**src/rtl/draw_number_field.sv**
```systemverilog
`default_nettype none
// ============================================================================
//  Module   : draw_number_field
//  Purpose  : Renders N_ITEMS snapshotted unsigned values as right-aligned
//             decimal fields. Each value is converted to BCD by sequential
//             double-dabble, optionally blanked above its most significant
//             digit, saturated to all-nines when out of range, and drawn one
//             glyph pixel at a time through a plot/plot_ready handshake.
//  Revision : 1.0  initial release
// ============================================================================
module draw_number_field #(
    parameter int N_ITEMS     = 5,
    parameter int NUM_DIGITS  = 5,
    parameter int VALUE_W     = 15,
    parameter int DIGIT_W     = 6,
    parameter int DIGIT_H     = 9,
    parameter int COLOUR_W    = 9,
    parameter int ADDR_W      = 10,
    parameter int BLANK_ZEROS = 1,
    parameter int BG_COLOUR   = 0
) (
    input  logic                         clock,
    input  logic                         resetn,
    input  logic                         go,
    input  logic [N_ITEMS*VALUE_W-1:0]   values,
    input  logic [N_ITEMS*9-1:0]         item_x,
    input  logic [N_ITEMS*9-1:0]         item_y,
    output logic [ADDR_W-1:0]            rom_addr,
    input  logic [COLOUR_W-1:0]          rom_q,
    output logic [8:0]                   x,
    output logic [8:0]                   y,
    output logic [COLOUR_W-1:0]          colour,
    output logic                         plot,
    input  logic                         plot_ready,
    output logic                         busy,
    output logic                         done
);

    // BCD digits needed to hold any VALUE_W-bit value: ceil(VALUE_W*0.302 + 1)
    localparam int BCD_DIGITS = (VALUE_W * 302 + 1999) / 1000;
    localparam int TOT_DIGITS = (BCD_DIGITS > NUM_DIGITS) ? BCD_DIGITS : NUM_DIGITS;
    localparam int BCD_W      = 4 * TOT_DIGITS;
    localparam int IT_W       = (N_ITEMS    > 1) ? $clog2(N_ITEMS)    : 1;
    localparam int DG_W       = (NUM_DIGITS > 1) ? $clog2(NUM_DIGITS) : 1;
    localparam int DX_W       = (DIGIT_W    > 1) ? $clog2(DIGIT_W)    : 1;
    localparam int DY_W       = (DIGIT_H    > 1) ? $clog2(DIGIT_H)    : 1;
    localparam int BC_W       = (VALUE_W    > 1) ? $clog2(VALUE_W)    : 1;

    typedef enum logic [3:0] {
        S_IDLE      = 4'd0,
        S_LOAD_ITEM = 4'd1,
        S_CONVERT   = 4'd2,
        S_SAT       = 4'd3,
        S_DIG_SETUP = 4'd4,
        S_PIX_ADDR  = 4'd5,
        S_PIX_PLOT  = 4'd6,
        S_NEXT_DIG  = 4'd7,
        S_NEXT_ITEM = 4'd8,
        S_DONE      = 4'd9
    } state_t;

    state_t                 state;
    state_t                 state_next;

    logic [VALUE_W-1:0]     snap [N_ITEMS];
    logic [VALUE_W-1:0]     shift;
    logic [BCD_W-1:0]       bcd;
    logic [BCD_W-1:0]       bcd_adj;
    logic [BCD_W-1:0]       bcd_fixed;
    logic [BC_W-1:0]        bit_cnt;
    logic [IT_W-1:0]        item;
    logic [DG_W-1:0]        digit;
    logic [DG_W-1:0]        msd;
    logic [DG_W-1:0]        msd_calc;
    logic [DX_W-1:0]        dx;
    logic [DY_W-1:0]        dy;

    logic                   sat;
    logic [VALUE_W-1:0]     snap_sel;
    logic [8:0]             base_x;
    logic [8:0]             base_y;
    logic [3:0]             cur_digit;
    logic                   blank;
    logic                   bit_last;
    logic                   dx_last;
    logic                   dy_last;
    logic                   digit_last;
    logic                   item_last;

    assign bit_last   = (bit_cnt == BC_W'(VALUE_W - 1));
    assign dx_last    = (dx      == DX_W'(DIGIT_W - 1));
    assign dy_last    = (dy      == DY_W'(DIGIT_H - 1));
    assign digit_last = (digit   == DG_W'(NUM_DIGITS - 1));
    assign item_last  = (item    == IT_W'(N_ITEMS - 1));

    // Out of range when any BCD nibble above the displayed field is nonzero
    generate
        if (TOT_DIGITS > NUM_DIGITS) begin : g_sat_hi
            assign sat = |bcd[BCD_W-1:4*NUM_DIGITS];
        end else begin : g_sat_none
            assign sat = 1'b0;
        end
    endgenerate

    // State register
    always_ff @(posedge clock) begin
        if (!resetn) state <= S_IDLE;
        else         state <= state_next;
    end

    // Next-state logic and handshake outputs
    always_comb begin
        state_next = state;
        plot       = 1'b0;
        busy       = 1'b0;
        done       = 1'b0;
        case (state)
            S_IDLE:      if (go) state_next = S_LOAD_ITEM;
            S_LOAD_ITEM: begin busy = 1'b1; state_next = S_CONVERT; end
            S_CONVERT:   begin busy = 1'b1; if (bit_last) state_next = S_SAT; end
            S_SAT:       begin busy = 1'b1; state_next = S_DIG_SETUP; end
            S_DIG_SETUP: begin busy = 1'b1; state_next = S_PIX_ADDR; end
            S_PIX_ADDR:  begin busy = 1'b1; state_next = S_PIX_PLOT; end
            S_PIX_PLOT: begin
                busy = 1'b1;
                plot = 1'b1;
                if (plot_ready) state_next = (dx_last && dy_last) ? S_NEXT_DIG : S_PIX_ADDR;
            end
            S_NEXT_DIG:  begin busy = 1'b1; state_next = digit_last ? S_NEXT_ITEM : S_DIG_SETUP; end
            S_NEXT_ITEM: begin busy = 1'b1; state_next = item_last ? S_DONE : S_LOAD_ITEM; end
            S_DONE:      begin done = 1'b1; state_next = S_IDLE; end
            default:     state_next = S_IDLE;
        endcase
    end

    // Per-item operand and screen position selected by the item counter
    always_comb begin
        snap_sel = '0;
        base_x   = '0;
        base_y   = '0;
        for (int i = 0; i < N_ITEMS; i++) begin
            if (int'(item) == i) begin
                snap_sel = snap[i];
                base_x   = item_x[i*9 +: 9];
                base_y   = item_y[i*9 +: 9];
            end
        end
    end

    // Double-dabble correction: add 3 to every nibble that is 5 or more
    always_comb begin
        bcd_adj = bcd;
        for (int i = 0; i < TOT_DIGITS; i++) begin
            if (bcd[i*4 +: 4] >= 4'd5) bcd_adj[i*4 +: 4] = bcd[i*4 +: 4] + 4'd3;
        end
    end

    // Saturated digits and the index of the highest nonzero digit
    always_comb begin
        bcd_fixed = bcd;
        msd_calc  = '0;
        if (sat) begin
            for (int i = 0; i < NUM_DIGITS; i++) bcd_fixed[i*4 +: 4] = 4'd9;
        end
        for (int i = 0; i < NUM_DIGITS; i++) begin
            if (bcd_fixed[i*4 +: 4] != 4'd0) msd_calc = DG_W'(i);
        end
    end

    // Current glyph index
    always_comb begin
        cur_digit = 4'd0;
        for (int i = 0; i < NUM_DIGITS; i++) begin
            if (int'(digit) == i) cur_digit = bcd[i*4 +: 4];
        end
    end

    // Glyph ROM address and pixel outputs; x/y wrap modulo 512
    always_comb begin
        rom_addr = ADDR_W'(int'(dy) * (10 * DIGIT_W) + int'(cur_digit) * DIGIT_W + int'(dx));
        blank    = (BLANK_ZEROS != 0) && (digit > msd);
        x        = '0;
        y        = '0;
        colour   = '0;
        if (state == S_PIX_PLOT) begin
            x      = 9'(int'(base_x) - int'(digit) * DIGIT_W + int'(dx));
            y      = 9'(int'(base_y) + int'(dy));
            colour = blank ? COLOUR_W'(BG_COLOUR) : rom_q;
        end
    end

    // Snapshot all values when a draw is accepted
    always_ff @(posedge clock) begin
        if (!resetn) begin
            for (int i = 0; i < N_ITEMS; i++) snap[i] <= '0;
        end else if (state == S_IDLE && go) begin
            for (int i = 0; i < N_ITEMS; i++) snap[i] <= values[i*VALUE_W +: VALUE_W];
        end
    end

    // Conversion datapath and drawing counters
    always_ff @(posedge clock) begin
        if (!resetn) begin
            shift   <= '0;
            bcd     <= '0;
            bit_cnt <= '0;
            item    <= '0;
            digit   <= '0;
            msd     <= '0;
            dx      <= '0;
            dy      <= '0;
        end else begin
            case (state)
                S_IDLE: if (go) item <= '0;
                S_LOAD_ITEM: begin
                    shift   <= snap_sel;
                    bcd     <= '0;
                    bit_cnt <= '0;
                end
                S_CONVERT: begin
                    bcd     <= {bcd_adj[BCD_W-2:0], shift[VALUE_W-1]};
                    shift   <= shift << 1;
                    bit_cnt <= bit_cnt + BC_W'(1);
                end
                S_SAT: begin
                    bcd   <= bcd_fixed;
                    msd   <= msd_calc;
                    digit <= '0;
                end
                S_DIG_SETUP: begin
                    dx <= '0;
                    dy <= '0;
                end
                S_PIX_PLOT: begin
                    if (plot_ready) begin
                        if (!dx_last) begin
                            dx <= dx + DX_W'(1);
                        end else begin
                            dx <= '0;
                            if (!dy_last) dy <= dy + DY_W'(1);
                        end
                    end
                end
                S_NEXT_DIG:  if (!digit_last) digit <= digit + DG_W'(1);
                S_NEXT_ITEM: if (!item_last) item <= item + IT_W'(1);
                default: ;
            endcase
        end
    end

endmodule
`default_nettype wire

```
**config.mk**
```make
export PLATFORM = asap7
export DESIGN_NAME = draw_number_field
export DESIGN_NICKNAME = d
export VERILOG_FILES = /design/src/rtl/draw_number_field.sv
export SDC_FILE = /design/constraint.sdc
export NUM_CORES = 1
export LEC_CHECK = 0
export ABC_AREA = 1
export BUFFER_PORTS_ARGS = -buffer_cell BUFx2_ASAP7_75t_R
export CAP_MARGIN = 10
export CORE_MARGIN = 0.5
export CORE_UTILIZATION = 30
export CORNER = BC
export CTS_CLUSTER_DIAMETER = 50
export DETAILED_ROUTE_END_ITERATION = 10
export PLACE_DENSITY_LB_ADDON = 0.3
export SKIP_CTS_REPAIR_TIMING = 1
export SLEW_MARGIN = 20
export SYNTH_ARGS = -nofsm -noshare
export SYNTH_HDL_FRONTEND = slang
export SYNTH_SLANG_ARGS = --single-unit
```
**constraint.sdc**
```tcl
# times in ps, capacitances in fF
create_clock -name clock -period 421 [get_ports clock]
set_input_delay 84.2 -clock clock [delete_from_list [all_inputs] [get_ports clock]]
set_output_delay 84.2 -clock clock [all_outputs]
set_load 3 [all_outputs]
```
# ---- Word level (Yosys, flattened, before mapping)
# Memories as Yosys holds them, arrays and structs flattened.
# Index checks and enable logic that the tools add are counted.
dict set report classes {
  addsub 16
  multipliers 3
  order_cmp 7
  n_eq_ne 30
  muxes 69
  bitwise 6
  reduce_logical 23
}
# cell count
set op_table {}
lappend op_table {{$mux 15} 10}
lappend op_table {{$mux 9} 14}
lappend op_table {{$mux 4} 18}
lappend op_table {{$pmux 24 s3} 1}
lappend op_table {{$pmux 4 s9} 1}
lappend op_table {{$pmux 15 s2} 1}
lappend op_table {{$eq 3x3->1 const B} 9}
lappend op_table {{$mux 3} 9}
lappend op_table {{$ge 4x3->1 const B} 6}
lappend op_table {{$add 4x2->4 const B} 5}
lappend op_table {{$mux 20} 1}
lappend op_table {{$add 9x4->9} 2}
lappend op_table {{$pmux 3 s2} 3}
lappend op_table {{$eq 4x3->1 const B} 4}
lappend op_table {{$eq 4x4->1 const B} 4}
lappend op_table {{$ne 2x2->1 const B} 8}
lappend op_table {{$pmux 4 s2} 2}
lappend op_table {{$reduce_bool 4->1} 4}
lappend op_table {{$add 10x3->10} 1}
lappend op_table {{$add 10x7->10} 1}
lappend op_table {{$add 3x1->3 const B} 3}
lappend op_table {{$sub 9x6->9} 1}
lappend op_table {{$add 4x1->4 const B} 2}
lappend op_table {{$eq 4x2->1 const B} 2}
lappend op_table {{21 further kinds} 42}
dict set report totals {
  reg_bits 63
  ram_bits 75
  output_inout_bits 40
  elab_cells 166
  memories 1
}
# name words width rd rd_clocked_by_memory_dff wr line_no
set memory_table {}
lappend memory_table {snap 5 15 5 0 5 65} ;# logic [VALUE_W-1:0] snap [N_ITEMS];

# ---- Longest topological paths before layout
# Gate-level depths: netlist of the first run.
dict set report depth {
  depth_word 9
  depth_mapped 17
  depth_no_buf 16
}

# ---- Worst setup path before layout of the first run
# No wires, ideal clock.
dict set report synth_timing {
  kind {flip-flop to output port}
  start {register item[2]}
  end {output x[6]}
  t_arrival_ps 390.2
  required_time_ps 336.8
  setup_slack_ps -53.4
  stages_incl_launch_ff 17
  n_path_buf 3
  path_cell_list {DFFHQNx1 > BUFx2 > INVx1 > AND3x1 > BUFx2 > BUFx2 > AO221x1 > AO221x1 > FAx1 > NAND2x1 > FAx1 > INVx1 > FAx1 > OR2x2 > OAI21x1 > XOR2x2 > NOR2x1}
}
dict set report synth_between {
  elab_chain_cells 9
}
# item line_no
set synth_lines {}
lappend synth_lines {{start: declaration} 71} ;# logic [IT_W-1:0] item;
lappend synth_lines {{start signal: assignment} 245} ;# S_NEXT_ITEM: if (!item_last) item <= item + IT_W'(1);
lappend synth_lines {{$logic_not 3->1} 142} ;# if (int'(item) == i) begin
lappend synth_lines {{$mux 9 (4 in a row)} 142}
lappend synth_lines {{$mux 9 (*)} 142}
lappend synth_lines {{$sub 9x6->9 (*)} 186} ;# x = 9'(int'(base_x) - int'(digit) * DIGIT_W + int'(dx));
lappend synth_lines {{$add 9x4->9 (*)} 186}
lappend synth_lines {{$mux 9 (*)} 185} ;# if (state == S_PIX_PLOT) begin
lappend synth_lines {{end: declaration} 30} ;# output logic [8:0] x,
# Every way passes the cells marked *; elsewhere a longest branch is shown, timed or not.

# ---- Worst setup path after layout of the first run
# Ends and elaborated chain as after synthesis.

==> impl_results.md, run 1 <==
* Syn-to-layout area delta at 22.58%
* CP arrival at 401 ps
* MaxCap Viol Count at 0
* GRT Resource Usage Total at 8.139%
* Critical-path maximum fanout at 7
* Int Power at 1.300 mW
* Num Clock Sinks at roughly 140
* CTS tree: built
* Critical-path top delay cell: DFFHQNx2
* Final nets at around 1500
* Post-Syn Area at roughly 130 um^2
* Critical path depth at 14
* 1st-iter DRT viols at 215
* Achievable Freq at slightly above 2 GHz
* Largest net degree at the start of global routing at 76
* Post-Route WL at 3232 um
* Vias in the first global route at between 9000 and 10000
* Max Buffers Root-to-Sink at 2
* Final antenna-violating net count at 0
* R2R setup slack at 154 ps
* Most common cell in the netlist: INVx1
* Slew at the pin closest to its max-slew limit at ~180 ps
* Clock share of power at 31.5%
* Worst r2r dst: state[1]
* RR Startpoint: state[1]
* # setup viols final at 20
* Final WS setup at -64.39 ps
* I/O pins at 218
* PnR Total Power at 1.954 mW
* Setup Crit Path Kind: reg2out
* Critical path startpoint: item[2]
* Sw Ratio at about a third
* Crit path largest cell delay at 54 ps
* Initial Util at 30.27%
* Core area at 434.5 um^2
* Synth cell count leaders: INVx1, DFFHQNx1, NOR2x1
* Clock-pin slew on the worst setup and hold paths at 13 ps
* Global-route wire length before repair at ~5000 um
* Hold Slack at roughly 32 ps
* Number of library cell types mapped by synthesis at 39
* Inserted Clock Buffers at 17
* Mapped Cells at 1092
* R2R cell count at 8
* Yosys top cell by area: DFFHQNx1
* Drc violations at 0
* Vias per inst at 6.965
* Port buffer count at 217
* Failing checks: setup timing
* Worst Hold Class: in2reg
* Syn_area_per_cell at around 0.12 um^2
* Gr ovfl total at 0
* Post-place setup slack at -30.26 ps
* Logic pwr share at about a third
* Final critical-path share of the clock period at 115.3%
* Yosys Warn Count at 1
* Crit path capture: x[6]
* Post-layout minimum cycle time at 485.4 ps
* Total number of vias at 10420
* Fin. max-slew vios at 0
* Fin. Hold Viols at 0
* Synth Flop Type: DFFHQNx1
* H-Tree Depth at 4
* Pleak at 105.6 nW
* GPL Wtd Cong at about 0.56
* M3 wire len at 1567 um
* Status: finished with violations
* Root Driver: BUFx4
* Worst-path cell chain: BUFx3, AND3x1, AO221x1, AO221x1, FAx1, NAND2x1, FAx1, INVx1, FAx1, OR2x2, OAI21x1, XOR2x2, NOR2x2, BUFx6f
* DP Wirelength at about 2500 um
* Critical Path RT at 337 ps
* Die Y-Extent at 21.94 um
* TritonRoute pass-1 iters at 5
* CP top delay family: adder cells
* WL M4 at 253 um
* WL/cell at 2.160 um
* Most used cell, CP: FAx1
* Top area cells in the synthesized netlist: DFFHQNx1, AO22x1, NOR2x1
* Syn_nets at 1279
* CP bufs+invs at 3
* Peak supply drop at approximately 0.0063 V
* Sw power at 654.0 uW
* Worst skew pair latency at 63 ps
* Pwr/cell area at 12120 nW/um^2
* Slew HR at 45.26%
* Top cell type's share of synthesized area at 30.60%
* FFs w/ async S/R, synth at 0%
* Seq cells post-synth at 138
* RSZ-0062 raised after global routing: true
* DIE WIDTH at ~22 um
* Rows at 77
* Setup crit end kind: output port
* Worst Setup Start Kind: register
* Sequential power share at 35.8%
* Layout Skew at just over 4 ps
* Inserted Diodes at 0
* WL M2 at 1314 um
* Share of cells above drive strength 1 at 34.72%
* Setup TNS at -869.4 ps
* Max layer used: M5
* Sequential share of the synthesized area at 30.60%
* Die area at 481.3 um^2
cell type report:
cell class / count / area, um^2
clock buffers: 23 / 5.351
flip-flops and latches: 138 / 40.27
multi-input cells: 700 / 78.73
clock inverters: 9 / 1.400
fillers: 2116 / 273.2
repair buffers: 281 / 22.53
inverters: 191 / 8.456
well taps: 154 / 4.491
how the worst min path moves through the flow:
stage               startpoint          end  slack, ps  depth (start not counted)
floorplan               msd[2]       msd[2]         41                          1
global placement        msd[2]       msd[2]         44                          1
detailed placement      msd[2]       msd[2]         44                          1
CTS                  values[8]   snap[0][8]         28                          2
global route        values[51]  snap[0][51]         27                          2
finish               values[8]   snap[0][8]         32                          2
cell usage in the layout, fill, tap and decap left out, types with 31 or more instances in the layout:
cell type / instances
AND2x2: 39
NOR2x1: 98
AO21x1: 69
AO22x1: 82
INVx1: 187
BUFx2: 203
OA21x2: 31
OAI21x1: 33
AND3x1: 34
NAND2x1: 74
BUFx3: 62
DFFHQNx1: 136
AOI21x1: 45
AO32x1: 31
flip-flops by register name (all words and copies together), names as in the netlist:
register	count
bcd	24
item	3
state	4
snap	75
msd	3
dy	4
bit_cnt	4
shift	15
digit	3
dx	3
routing by layer:
layer	GRT usage, %	vias up
M4	2.310	120
M1	-	4158
M3	16.26	536
M2	18.97	5605
M7	0	-
M6	0	0
M5	2.116	0
power groups by stage:
stage,clock network (mW),registers (mW),logic [mW]
after floorplan,0,0.709,0.530
after global placement,0,0.717,0.626
after detailed placement,0,0.717,0.629
after CTS,0.620,0.701,0.630
after global routing,0.636,0.705,0.671
final,0.615,0.701,0.639
kinds of logic after synthesis:
group	after synthesis	synth area share (%)
and+or+nand+nor	319	23.69
buffers and inverters	254	10.33
xor gates and xnor gates	22	2.705
DFF	138	30.60
adders and majority gates	12	1.696
AOI/OAI and AO/OA	347	30.98
through the flow:
step | utilization, % | area, um^2 | std cells
floorplan | - | 132.2 | 1092
global placement | 34.86 | 151.5 | 1446
detailed placement | 34.86 | 151.5 | 1446
CTS | 36.41 | 158.2 | 1478
global route | 37.11 | 161.2 | 1496
finish | 37.11 | 161.2 | 1496
(Power assumes the default switching activity.)
==> run 2, diff against run 1 <==
--- a/constraint.sdc
+++ b/constraint.sdc
@@ -4,2 +4,2 @@
 set_output_delay 84.2 -clock clock [all_outputs]
-set_load 3 [all_outputs]
+set_load 0.5 [all_outputs]
==> run 2 against run 1 <==
The flow still finishes with violations (setup timing). Count of clock-buffer cells in the layout decreased by 2. Core utilization decreased by 0.53 points. Via count increased by 0.80%. Power decreased by 4.4%. Critical path depth unchanged. Sequential power about the same. Critical path type unchanged. Largest power group unchanged.
==> impl_results.md, run 2 (synthesis results as in run 1) <==
* Status: finished with violations
* Failing checks: setup timing
* WL M2 at 1320 um (+0.46%)
* Largest net degree at the start of global routing at 76 (unchanged)
* Total number of vias at 10500 (+0.80%)
* H-Tree Depth at 4 (unchanged)
* Setup Crit Path Kind: reg2out
* Fin. max-slew vios at 0 (unchanged)
* GPL Wtd Cong at 0.5654 (+0.23%)
* Die area at 481.3 um^2 (unchanged)
* Fin. Hold Viols at 0 (unchanged)
* Slew HR at 46.48% (+1.2 points)
* Achievable Freq at 2.061 GHz (about the same)
* Critical-path top delay cell: DFFHQNx2
* Post-Route WL at 3207 um (-0.77%)
* 1st-iter DRT viols at 235 (+9.3%)
* Commonest cells after routing, fill and taps aside: BUFx2, INVx1, DFFHQNx1
* CP arrival at 401 ps (about the same)
* I/O pins at 218 (unchanged)
* Final WS setup at -64.28 ps (+0.1100 ps)
* Setup TNS at -898.1 ps (-28.70 ps)
* Largest registers: snap x75, bcd x24, shift x15
* Clock-pin slew on the worst setup and hold paths at 14 ps (about the same)
* Gr ovfl total at 0 (unchanged)
* Initial Util at 30.27% (unchanged)
* CP top delay family: adder cells
* Worst Setup Start Kind: register
* Most used cell, CP: FAx1
* Vias per inst at 7.048 (+1.2%)
* Peak supply drop at 0.004756 V (-24%)
* MaxCap Viol Count at 0 (unchanged)
* Syn-to-layout area delta at 20.82%
* Max Buffers Root-to-Sink at 2 (unchanged)
* Drc violations at 0 (unchanged)
* Setup crit end kind: output port
* Dpl cells at 1443 (-0.21%)
* Post-layout minimum cycle time at 485.3 ps (-0.1100 ps)
* CP bufs+invs at 3 (unchanged)
* Global-route wire length before repair at 4903 um (-2.2%)
* Worst skew pair latency at 64 ps (about the same)
* Max reg flops at 75 (unchanged)
* Critical-path maximum fanout at 7 (unchanged)
* Pleak at 102.6 nW (-2.9%)
* Slew at the pin closest to its max-slew limit at 171.3 ps (-3.901 ps)
* M3 wire len at 1527 um (-2.6%)
* Root Driver: BUFx4
* WL M4 at 264 um (+4.3%)
* Port buffer count at 217 (unchanged)
* GRT Resource Usage Total at 7.974% (-0.17 points)
* DIE WIDTH at 21.94 um (unchanged)
* Reg with most FFs: snap
* Inserted Clock Buffers at 17 (unchanged)
* R2R setup slack at 142 ps (-12 ps)
* Share of cells above drive strength 1 at 34.21% (-0.52 points)
* RSZ-0062 raised after global routing: true
* Worst Hold Class: in2reg
* Worst-path cell chain: BUFx3, NOR2x2, AND2x2, NAND2x1, AND5x1, FAx1, FAx1, INVx1, FAx1, OR2x2, OAI21x1, XOR2x2, NOR2x1, BUFx2
* Final antenna-violating net count at 0 (unchanged)
* Final critical-path share of the clock period at 115.3% (about the same)
* # setup viols final at 20 (unchanged)
* Final nets at 1511 (-0.33%)
* Crit path largest cell delay at 54 ps (about the same)
* Final Non-Filler Cells at 1490 (-0.40%)
* TritonRoute pass-1 iters at 6 (+1)
* Num Clock Sinks at 138 (unchanged)
* Rows at 77 (unchanged)
* Layout Skew at 4.483 ps (+0.4531 ps)
* WL/cell at 2.152 um (-0.37%)
* Die Y-Extent at 21.94 um (unchanged)
* Core area at 434.5 um^2 (unchanged)
* Inserted Diodes at 0 (unchanged)
* CTS tree: built
* Vias in the first global route at 9706 (-2.1%)
* Pwr/cell area at 11750 nW/um^2 (-3.0%)
* Critical Path RT at 337 ps (about the same)
* Most common cell after layout, fill and taps aside: BUFx2
* DP Wirelength at 2475 um (-0.90%)
[run 2: path summary, 6_finish.rpt]
kind                            startpoint     endpoint  depth (start not counted)
worst min register to register  bit_cnt[3]   bit_cnt[3]                          1
worst max register to register    state[1]     state[1]                          8
worst min-delay path            values[12]  snap[0][12]                          2
worst max-delay path               item[1]         x[6]                         14
[run 2: layout make-up]
class                   instances  area (um^2)
inverters                     191        8.471
flip-flops and latches        138        40.28
clock inverters                10        1.341
well taps                     154        4.491
fillers                      2079        275.6
clock buffers                  21        4.549
multi-input cells             700        78.25
repair buffers                276        21.52
[run 2: metrics by stage]
stage                     power, mW  instance area [um^2]  hold WS, ps  setup WS, ps  utilization [%]
after floorplan               1.226                 132.1        41.07        -22.25                -
after global placement        1.333                 150.9        43.89        -22.28            34.73
after detailed placement      1.335                 150.9        44.50        -24.22            34.73
after CTS                     1.872                 156.8        28.38        -79.10            36.09
after global routing          1.925                 158.9        26.51        -80.19            36.58
final                         1.868                 158.9        30.67        -64.28            36.58
[run 2: report_power, final]
part	leakage, nW	switching (mW)	internal [mW]
clock	5.10	0.222	0.322
combinational	74.7	0.358	0.264
sequential	22.7	0.0475	0.654
total	103	0.628	1.24
[run 2: worst register-to-register path, stage delays in order, from the launching register on]
cell and delay [ps]:
DFFHQNx1 53, INVx1 21, NAND2x1 13, NOR2x1 39, INVx1 62, AO21x1 30
OA211x2 29, NAND2x1 9, AND3x1 17
[run 2: metal layers]
| layer | share of wire [%] | vias to the layer above | GRT usage [%] |
|---|---|---|---|
| M6 | 0 | 0 | 0 |
| M1 | - | 4149 | - |
| M4 | 8.2 | 122 | 2.334 |
| M5 | 3.0 | 0 | 1.990 |
| M3 | 48 | 568 | 15.54 |
| M2 | 41 | 5663 | 19.06 |
| M7 | 0 | - | 0 |
==> run 3, diff against run 2 <==
CTS_BUF_LIST = BUFx8_ASAP7_75t_R   (was not set)
CTS_CLUSTER_SIZE = 20   (was not set)
==> run 3 against run 2 <==
The flow still finishes with violations (setup timing). Critical path depth unchanged. Clock power down 24%. Register-to-register slack about the same. Global-route usage is essentially flat. Critical path type unchanged. Die area did not move. Non-clock buffer count up 2. Flip-flop and latch count is the same. Highest routed layer unchanged.
==> impl_results.md, run 3 (synthesis results as in run 1) <==
* GPL Wtd Cong at 0.5654 (unchanged)
* Post-Route WL at 3196 um (-0.34%)
* DIE WIDTH at 21.94 um (unchanged)
* Num Clock Sinks at 138 (unchanged)
* Dpl cells at 1443 (unchanged)
* Layout Skew at 3.582 ps (-0.9009 ps)
* Most common cell after layout, fill and taps aside: BUFx2
* Pwr/cell area at 11000 nW/um^2 (-6.4%)
* Setup Crit Path Kind: reg2out
* Syn-to-layout area delta at 20.00%
* Share of cells above drive strength 1 at 34.23% (about the same)
* Sequential power share at 40.4% (+2.9 points)
* WL/cell at 2.142 um (-0.48%)
* Failing checks: setup timing
* Worst Hold Class: reg2reg
* Inserted Diodes at 0 (unchanged)
* Rows at 77 (unchanged)
* Commonest cells after routing, fill and taps aside: BUFx2, INVx1, DFFHQNx1
* Clock-pin slew on the worst setup and hold paths at 13 ps (about the same)
* RSZ-0062 raised after global routing: true
* Inserted Clock Buffers at 17 (unchanged)
* Pleak at 101.4 nW (-1.2%)
* Achievable Freq at 2.122 GHz (+3.0%)
* Final critical-path share of the clock period at 111.9% (-3.4 points)
* Post-layout minimum cycle time at 471.1 ps (-14.13 ps)
* Post-place setup slack at -24.22 ps (unchanged)
* Int Power at 1.118 mW (-9.8%)
* Design Area, Final at 157.8 um^2 (-0.68%)
* H-Tree Depth at 4 (unchanged)
* Clock share of power at 23.9% (-5.2 points)
* Reg with most FFs: snap
* Total number of vias at 10430 (-0.67%)
* GRT Resource Usage Total at 7.958% (-0.015 points)
* # setup viols final at 19 (-5.0%)
* Dpl cell area at 150.9 um^2 (unchanged)
* Drc violations at 0 (unchanged)
* Fin. max-slew vios at 0 (unchanged)
* Max reg flops at 75 (unchanged)
* Hold Slack at 44.92 ps (+14.25 ps)
* Max Buffers Root-to-Sink at 2 (unchanged)
* Die Y-Extent at 21.94 um (unchanged)
* PnR Total Power at 1.736 mW (-7.0%)
* CTS tree: built
* MaxCap Viol Count at 0 (unchanged)
* Peak supply drop at 0.004797 V (+0.86%)
* Largest net degree at the start of global routing at 76 (unchanged)
* Port buffer count at 217 (unchanged)
* Slew HR at 45.66% (-0.82 points)
* Largest registers: snap x75, bcd x24, shift x15
* Gr ovfl total at 0 (unchanged)
* TritonRoute pass-1 iters at 6 (unchanged)
* Worst skew pair latency at 50 ps (-15 ps)
* Final WS setup at -50.15 ps (+14.13 ps)
* Root Driver: BUFx8
* Vias per inst at 6.992 (-0.80%)
* Initial Util at 30.27% (unchanged)
* I/O pins at 218 (unchanged)
* Critical Path RT at 337 ps (about the same)
* R2R cell count at 8 (unchanged)
* Vias in the first global route at 9715 (+0.093%)
* Logic pwr share at 35.8% (+2.5 points)
* Sw power at 618.0 uW (-1.6%)
* DP Wirelength at 2475 um (unchanged)
* CP arrival at 387 ps (-14 ps)
* Global-route wire length before repair at 4899 um (about the same)
* Fin. Hold Viols at 0 (unchanged)
* Setup crit end kind: output port
* Status: finished with violations
* Die area at 481.3 um^2 (unchanged)
* Hold depth at 1 (-1)
* 1st-iter DRT viols at 212 (-9.8%)
* Final Non-Filler Cells at 1492 (+0.13%)
* Final nets at 1513 (+0.13%)
* Critical-path maximum fanout at 7 (unchanged)
* Slew at the pin closest to its max-slew limit at 173.9 ps (+2.623 ps)
* Worst Setup Start Kind: register
* Core area at 434.5 um^2 (unchanged)
* Sw Ratio at 35.59% (+2.0 points)
* Final antenna-violating net count at 0 (unchanged)
[run 3: changes by cell type in the layout (fill, tap and decap cells not counted), sizes merged]
cell,delta
BUF,-2
INV,+4
[run 3: path summary, 6_finish.rpt]
kind	startpoint	slack [ps]	end
hold / removal	bit_cnt[3]	45	bit_cnt[3]
setup reg to reg	state[1]	142	state[1]
setup / recovery	item[1]	-50	x[6]
hold reg to reg	bit_cnt[3]	45	bit_cnt[3]
[run 3: critical path: stages, from the launching register on]
cell,delay [ps]
DFFHQNx2,54
BUFx3,20
NOR2x2,7
AND2x2,21
NAND2x1,9
AND5x1,31
FAx1,52
FAx1,31
INVx1,14
FAx1,22
OR2x2,23
OAI21x1,8
XOR2x2,25
NOR2x1,6
BUFx2,14
[run 3: power groups by stage]
stage               Combinational [mW]  Clock [mW]  Sequential, mW
global route                     0.653       0.435           0.705
floorplan                        0.517           0           0.709
global placement                 0.616           0           0.717
finish                           0.621       0.415           0.701
detailed placement               0.618           0           0.717
CTS                              0.620       0.421           0.701
[run 3: stage by stage]
stage | utilization (%) | setup TNS (ps)
5_1_grt | 36.33 | -884.5
3_5_place_dp | 34.73 | -73.38
2_1_floorplan | - | -22.25
6_report | 36.33 | -619.2
4_1_cts | 35.79 | -774.5
3_3_place_gp | 34.73 | -63.39
[run 3: area by class of cell]
type | instances | area [um^2]
sequential | 138 | 40.28
clock buffer | 17 | 2.974
timing repair buffer | 278 | 21.74
tap | 154 | 4.491
multi-input combinational | 700 | 78.25
inverter | 191 | 8.471
fill | 2084 | 276.6
clock inverter | 14 | 1.618
[run 3: routing by layer]
metal	routed length, um	part of all wire, %	vias up	global-route usage [%]
M1	-	-	4153	-
M7	0	0	-	0
M5	100	3.1	0	2.040
M3	1511	47	565	15.53
M4	261	8.2	135	2.213
M6	0	0	0	0
M2	1323	41	5579	19.06
